$ cat config.mk
export PLATFORM = asap7
export DESIGN_NAME = loop_addr_gen
export DESIGN_NICKNAME = d
export VERILOG_FILES = /design/src/rtl/loop_addr_gen.sv
export SDC_FILE = /design/constraint.sdc
export NUM_CORES = 1
export LEC_CHECK = 0
export ABC_CLOCK_PERIOD_IN_PS = 2240
export BUFFER_PORTS_ARGS = -buffer_cell BUFx4_ASAP7_75t_R
export CAP_MARGIN = 5
export CORE_ASPECT_RATIO = 1.75
export CORE_UTILIZATION = 60
export CORNER = WC
export DETAILED_ROUTE_END_ITERATION = 6
export GPL_TIMING_DRIVEN = 0
export PLACE_DENSITY = 0.88
export SLEW_MARGIN = 20
export SYNTH_ARGS = -nofsm -noshare
export SYNTH_HDL_FRONTEND = slang
export SYNTH_SLANG_ARGS = --single-unit
$ cat constraint.sdc
# times in ps, capacitances in fF
create_clock -name i_clk -period 2240 [get_ports i_clk]
set_input_delay 336 -clock i_clk [delete_from_list [all_inputs] [get_ports i_clk]]
set_output_delay 336 -clock i_clk [all_outputs]
set_load 2 [all_outputs]
$ cat src/rtl/loop_addr_gen.sv
// loop_addr_gen: three-level nested-loop address generator.
// Streams one address per valid/ready beat. Each loop index advances by its
// step and wraps to zero when it would reach its limit. The y and z strides
// are accumulated incrementally, so no multipliers are needed.
module loop_addr_gen #(
    parameter int CNT_W = 8,
    parameter int ADR_W = 16
) (
    input  logic             i_clk,
    input  logic             i_rst,
    input  logic             i_start,
    input  logic             i_clear,
    input  logic [CNT_W-1:0] i_lim_x,
    input  logic [CNT_W-1:0] i_lim_y,
    input  logic [CNT_W-1:0] i_lim_z,
    input  logic [CNT_W-1:0] i_step_x,
    input  logic [CNT_W-1:0] i_step_y,
    input  logic [CNT_W-1:0] i_step_z,
    input  logic [ADR_W-1:0] i_base,
    input  logic [ADR_W-1:0] i_stride_y,
    input  logic [ADR_W-1:0] i_stride_z,
    output logic             o_valid,
    input  logic             i_ready,
    output logic [ADR_W-1:0] o_addr,
    output logic [CNT_W-1:0] o_idx_x,
    output logic [CNT_W-1:0] o_idx_y,
    output logic [CNT_W-1:0] o_idx_z,
    output logic             o_last,
    output logic             o_busy,
    output logic             o_done
);

    typedef enum logic [1:0] {
        IDLE = 2'd0,
        RUN  = 2'd1,
        DONE = 2'd2
    } state_t;

    state_t state;

    // Latched configuration; zero limits and steps are stored as one so the
    // loop logic never has to special-case them.
    logic [CNT_W-1:0] lim_x, lim_y, lim_z;
    logic [CNT_W-1:0] step_x, step_y, step_z;
    logic [ADR_W-1:0] base, stride_y, stride_z;

    logic [CNT_W-1:0] idx_x, idx_y, idx_z;
    logic [ADR_W-1:0] acc_y, acc_z;
    logic             valid_q, busy_q, done_q;

    // Next-index sums are one bit wider than the index so large steps
    // cannot overflow and falsely look smaller than the limit.
    logic [CNT_W:0] nx, ny, nz;
    logic           wrap_x, wrap_y, wrap_z;
    logic           wrap_all;
    logic           beat;

    function automatic logic [CNT_W-1:0] at_least_one(input logic [CNT_W-1:0] v);
        return (v == '0) ? CNT_W'(1) : v;
    endfunction

    // Wrap detection for each loop level, derived only from registered state.
    always_comb begin
        nx       = {1'b0, idx_x} + {1'b0, step_x};
        ny       = {1'b0, idx_y} + {1'b0, step_y};
        nz       = {1'b0, idx_z} + {1'b0, step_z};
        wrap_x   = (nx >= {1'b0, lim_x});
        wrap_y   = (ny >= {1'b0, lim_y});
        wrap_z   = (nz >= {1'b0, lim_z});
        wrap_all = wrap_x && wrap_y && wrap_z;
        beat     = valid_q && i_ready;
    end

    // Sequencer FSM plus index and accumulator updates on each accepted beat.
    always_ff @(posedge i_clk) begin
        if (i_rst) begin
            state    <= IDLE;
            lim_x    <= '0;
            lim_y    <= '0;
            lim_z    <= '0;
            step_x   <= '0;
            step_y   <= '0;
            step_z   <= '0;
            base     <= '0;
            stride_y <= '0;
            stride_z <= '0;
            idx_x    <= '0;
            idx_y    <= '0;
            idx_z    <= '0;
            acc_y    <= '0;
            acc_z    <= '0;
            valid_q  <= 1'b0;
            busy_q   <= 1'b0;
            done_q   <= 1'b0;
        end else if (i_clear) begin
            state    <= IDLE;
            idx_x    <= '0;
            idx_y    <= '0;
            idx_z    <= '0;
            acc_y    <= '0;
            acc_z    <= '0;
            valid_q  <= 1'b0;
            busy_q   <= 1'b0;
            done_q   <= 1'b0;
        end else begin
            case (state)
                IDLE: begin
                    done_q <= 1'b0;
                    if (i_start) begin
                        lim_x    <= at_least_one(i_lim_x);
                        lim_y    <= at_least_one(i_lim_y);
                        lim_z    <= at_least_one(i_lim_z);
                        step_x   <= at_least_one(i_step_x);
                        step_y   <= at_least_one(i_step_y);
                        step_z   <= at_least_one(i_step_z);
                        base     <= i_base;
                        stride_y <= i_stride_y;
                        stride_z <= i_stride_z;
                        idx_x    <= '0;
                        idx_y    <= '0;
                        idx_z    <= '0;
                        acc_y    <= '0;
                        acc_z    <= '0;
                        valid_q  <= 1'b1;
                        busy_q   <= 1'b1;
                        state    <= RUN;
                    end
                end
                RUN: begin
                    if (beat) begin
                        if (wrap_all) begin
                            valid_q <= 1'b0;
                            done_q  <= 1'b1;
                            state   <= DONE;
                        end
                        if (!wrap_x) begin
                            idx_x <= nx[CNT_W-1:0];
                        end else begin
                            idx_x <= '0;
                            if (!wrap_y) begin
                                idx_y <= ny[CNT_W-1:0];
                                acc_y <= acc_y + stride_y;
                            end else begin
                                idx_y <= '0;
                                acc_y <= '0;
                                if (!wrap_z) begin
                                    idx_z <= nz[CNT_W-1:0];
                                    acc_z <= acc_z + stride_z;
                                end else begin
                                    idx_z <= '0;
                                    acc_z <= '0;
                                end
                            end
                        end
                    end
                end
                DONE: begin
                    done_q <= 1'b0;
                    busy_q <= 1'b0;
                    state  <= IDLE;
                end
                default: begin
                    state <= IDLE;
                end
            endcase
        end
    end

    // Outputs are registered or built purely from registered terms, so
    // i_ready never reaches o_addr combinationally.
    always_comb begin
        o_addr  = base + ADR_W'(idx_x) + acc_y + acc_z;
        o_idx_x = idx_x;
        o_idx_y = idx_y;
        o_idx_z = idx_z;
        o_valid = valid_q;
        o_last  = valid_q && wrap_all;
        o_busy  = busy_q;
        o_done  = done_q;
    end

endmodule
# [Word level (Yosys, flattened, before mapping)]
# Index checks and enable logic that the tools add are counted.
[word_totals] ff_bits=157 inputBits=101 output_inout_bits=44 wordCells=102
[op_classes] n_addsub=8 order_cmp=3 eq_ne=7 mux=41 bitwise_logic=1 reduce_logical=24
[ops] operator="$mux 16" count=8
[ops] operator="$mux 8" count=16
[ops] operator="$add 16x16->16" count=4
[ops] operator="$pmux 16 s2" count=2
[ops] operator="$logic_not 8->1" count=6
[ops] operator="$pmux 8 s2" count=3
[ops] operator="$add 8x8->9" count=3
[ops] operator="$ge 9x8->1" count=3
[ops] operator="$add 16x8->16" count=1
[ops] operator="$reduce_and 3->1" count=4
[ops] operator="$ne 2x2->1 const B" count=5
[ops] operator="$reduce_and 4->1" count=2
[ops] operator="$mux 2" count=3
[ops] operator="$pmux 1 s2" count=3
[ops] operator="$reduce_bool 2->1" count=3
[ops] operator="$mux 1" count=5
[ops] operator="$reduce_and 5->1" count=1
[ops] operator="$logic_and 1x1->1" count=4
[ops] operator="$pmux 2 s2" count=1
[ops] operator="$reduce_or 2->1" count=2
[ops] operator="$eq 2x1->1 const B" count=1
[ops] operator="$eq 2x2->1 const B" count=1
[ops] operator="$logic_not 2->1" count=1
[ops] operator="$reduce_and 2->1" count=1
[ops] operator="$not 1->1" count=1

# [Depth between registers and ports, before layout]
[logic_depth] depth_word=7 depth_mapped=15 ltp_nobuf=14

# [Least setup slack after synthesis]
# No wires, ideal clock.
[synth_path] path_type="register -> output" from="reg idx_x[1] (netlist: o_idx_x[1])" to="out o_addr[15]" arrival_time_ps=898.1 required_ps=1904.0 path_slack_ps=1005.9 stages_incl_launch_ff=15 path_buffers=0 path_cell_list="DFFHQNx1 -> INVx1 -> FAx1 -> FAx1 -> NAND2x1 -> FAx1 -> MAJx2 -> AO221x1 -> AO21x1 -> OA21x2 -> OA21x2 -> AO221x1 -> OA211x2 -> OR3x1 -> XNOR2x2"
[synth_via] elab_chain_len=3
[synth_lines] element="start, declared" line_no="47" source="logic [CNT_W-1:0] idx_x, idx_y, idx_z;"
[synth_lines] element="start signal, assigned" line_no="137" source="idx_x <= nx[CNT_W-1:0];"
[synth_lines] element="$add 16x8->16" line_no="172" source="o_addr = base + ADR_W'(idx_x) + acc_y + acc_z;"
[synth_lines] element="$add 16x16->16 (2 in series)" line_no="172"
[synth_lines] element="end, declared" line_no="24" source="output logic [ADR_W-1:0] o_addr,"
# No other way between the ends.

# [Worst setup path after layout]
[layout_path] from="reg acc_y[1]" to="out o_addr[15]"
[layout_via] elab_chain_len=2
[layout_lines] element="start, declared" line_no="48" source="logic [ADR_W-1:0] acc_y, acc_z;"
[layout_lines] element="start signal, assigned" line_no="142" source="acc_y <= acc_y + stride_y;"
[layout_lines] element="$add 16x16->16 (2 in series)" line_no="172"
# No other way between the ends.

==> summary.md <==
| Metric | Value |
|---|---|
| Port Buffer Count | around 140 |
| Seq cells post-synth | 157 |
| Vias | 13108 |
| Peak supply drop | 0.6019 mV |
| CTS Buf Count | 17 |
| CP Cell Sequence | INVx1 -> FAx1 -> FAx1 -> NAND2x1 -> FAx1 -> MAJx2 -> AO221x1 -> AO21x1 -> OA21x2 -> OA21x2 -> AO221x1 -> OA211x2 -> OR3x1 -> XNOR2x2 -> BUFx4 |
| Overall power | approximately 0.20 mW |
| Dpl hpwl | 3355 um |
| CTS sink cnt | between 150 and 200 |
| Ys Warns | 1 |
| Final slew viol count | 0 |
| Most frequent CP cell | FAx1 |
| Drt drc | 0 |
| Fin. Hold Viols | 0 |
| Grt total ovfl | 0 |
| Final std cells w/o fill | between 1500 and 2000 |
| First-pass GRT wire length | 6380 um |
| Cell row count | a little over 80 |
| Clock skew | 11.10 ps |
| Post-synthesis cell area | 169.7 um^2 |
| First-pass detailed-route iteration total | 4 |
| Fillers | 1298 |
| Leading cell types in the layout, fill and taps excluded | 168 x BUFx2, 157 x DFFHQNx1, 143 x BUFx4 |
| Slew HR | around 35% |
| Status | complete, no violations |
| Die Wd | approximately 15 um |
| Startpoint Class | register |
| Slowest-stage cell, CP | FAx1 |
| Worst skew pair latency | 117 ps |
| Unique masters post-synth | 38 |
| Post-Place Cell Area | 189.1 um^2 |
| Initial drt markers | 297 |
| CP Max Fanout | 4 |
| Routed vias/inst | 7.674 |
| Post-CTS sizing | 0 |
| PD cells | 1013 nW/um^2 |
| Static Leakage | 2712 nW |
| Vias in the first global route | 12493 |
| Largest net degree at the start of global routing | 17 |
| Placed insts | 1677 |
| Initial Utilization | 60.66% |
| TritonCTS clock tree | done |
| Clock period minus worst slack | 1458 ps |
| Worst hold path type | register to register |
| Fin crit share | 65.07% |
| Commonest non-fill, non-tap cell in the layout | BUFx2 |
| Final setup viols | 0 |
| Max frequency | 686.1 MHz |
| Detail Route Antenna Nets | 0 |
| GRT Util Overall | 14.41% |
| Mean post-synth cell area | 0.1239 um^2 |
| Worst Path Required | around 1900 ps |
| Core area | 279.8 um^2 |
| Total Wirelength | 4194 um |
| ANT cells | 0 |
| Unrepaired setup endpoints after global routing | false |
| Final net count | around 1700 |
| Clk pin slew, worst setup/hold paths | between 15 and 20 ps |
| Data arrival time of the critical path | between 1000 and 1500 ps |
| Maximum root-to-sink buffer count | 2 |
| Root buffer cell | BUFx8 |
| CP Capture Type | output pin |
| Critical path class | register to output pin |
| Hold_buf cts | 0 |
| Fraction of layout cells with a size suffix above 1 | 49.03% |
| Least-Margin Pin Slew | 206.9 ps |
| Synth Net Count | 1503 |
| Fin area | 197.1 um^2 |
| Sequential area share after synthesis | around 27% |
| Setup bufs post-CTS | 0 |
| Routability-driven placement congestion ratio | 0.6064 |
| Setup tns final | 0 ps |
| Synth Instances | 1370 |
| Max-cap violation count | 0 |
| Die area | 356.7 um^2 |
| Per-cell routed wire length | 2.456 um |
| Io pins | 145 |
| Worst path max stage delay | 168 ps |
| # H-tree levels | 4 |
| Synth-to-Final Area Change | 16.13% |
| Die extent in y | between 20 and 25 um |
-- worst paths after layout --
path / start / slack (ps) / endpoint / cells after the start
setup / recovery: acc_y[1] / 782 / o_addr[15] / 15
hold / removal: lim_y[0] / 88 / lim_y[0] / 1
setup reg to reg: acc_z[0] / 1458 / acc_z[15] / 13
hold reg to reg: lim_y[0] / 88 / lim_y[0] / 1
-- metrics by stage --
step | util (%) | hold WS [ps] | setup slack [ps]
final | 70.44 | 88.42 | 782.4
after global routing | 70.44 | 92.26 | 751.4
after CTS | 70.44 | 88.49 | 785.7
after detailed placement | 67.58 | 87.25 | 909.1
after global placement | 67.58 | 87.29 | 919.0
after floorplan | - | 81.55 | 1006
-- final cells by class --
class                           instances  area [um^2]  area share, %
Multi-Input combinational cell        906        105.4          53.48
Sequential cell                       157        45.78          23.23
Timing Repair Buffer                  143        14.59          7.406
Buffer                                172        12.61          6.400
Clock buffer                           27        7.421          3.766
Inverter                              135        5.905          2.996
Tap cell                              164        4.782          2.427
Clock inverter                          4       0.5686         0.2885
-- flip-flops by register name (all words and copies together) (netlist names), 16 cells and up --
register  flops
acc_z        16
stride_z     16
stride_y     16
base         16
acc_y        16
-- kinds of logic (layout without fill, tap and decap cells) --
| kind of cell | Yosys count | count (layout) | synth area share (%) |
|---|---|---|---|
| compound gates | 336 | 336 | 24.01 |
| buf+inv | 307 | 481 | 10.91 |
| flops | 157 | 157 | 26.98 |
| fa+ha+maj | 71 | 71 | 6.865 |
| simple gates | 389 | 389 | 20.82 |
| xor+xnor | 110 | 110 | 10.41 |
-- Yosys cell counts --
cell        n  area [um^2]
OR5x1       2       0.2333
NAND3x1     7        1.123
OA21x2     38        3.878
BUFx2     167        12.17
OAI21x1    14        1.633
AND4x1     15        1.531
OR3x1      76        6.648
AO221x1    20        2.916
OA31x2      4       0.8748
XNOR2x1     2       0.3499
FAx1       32        6.532
AO211x2     3       0.6998
OA211x2   115        13.41
AO22x1     21        2.756
NOR3x1      3       0.4811
OA22x2     15        2.187
XNOR2x2    62        9.944
NAND2x1   103        9.010
AND2x2     54        4.724
AO21x1     47        4.112
AOI211x1    7        1.225
OR4x1      16        1.633
AOI21x1    20        2.333
OAI22x1     4       0.5832
AO222x2     3       0.5249
INVx1     135        5.905
AOI221x1    5        1.021
AO32x1     17        1.983
AND3x1     51        4.461
XOR2x2     46        7.377
OR2x2      30        2.624
AOI22x1     1       0.1458
DFFHQNx1  157        45.78
AO31x2      2       0.4666
BUFx3       5       0.4374
AND5x1      2       0.2333
MAJx2      39        5.118
NOR2x1     30        2.624
-- metal layers --
layer / wire length (um) / vias to the layer above / GRT usage [%]
M7: 0 / - / 0
M6: 0 / 0 / 0
M5: 226 / 0 / 5.739
M4: 426 / 151 / 3.618
M3: 2326 / 890 / 33.41
M2: 1215 / 7144 / 26.59
M1: - / 4923 / -
-- power by group --
part / internal, mW / switching [mW] / leakage (nW) / total, mW
logic: 0.0206 / 0.0187 / 2130 / 0.0414
clock network: 0.0557 / 0.0291 / 166 / 0.0851
registers: 0.0695 / 0.00323 / 417 / 0.0731
-- worst max-delay path: cells and delay by family, from the launching register on --
family | cells | cell delay (ps)
xor gates and xnor gates | 1 | 41
adders and majority gates | 4 | 378
buffers and inverters | 2 | 93
AOI/OAI and AO/OA | 6 | 288
DFF | 1 | 93
and+or+nand+nor | 2 | 111
No activity file was read; power rests on OpenSTA's default activity.
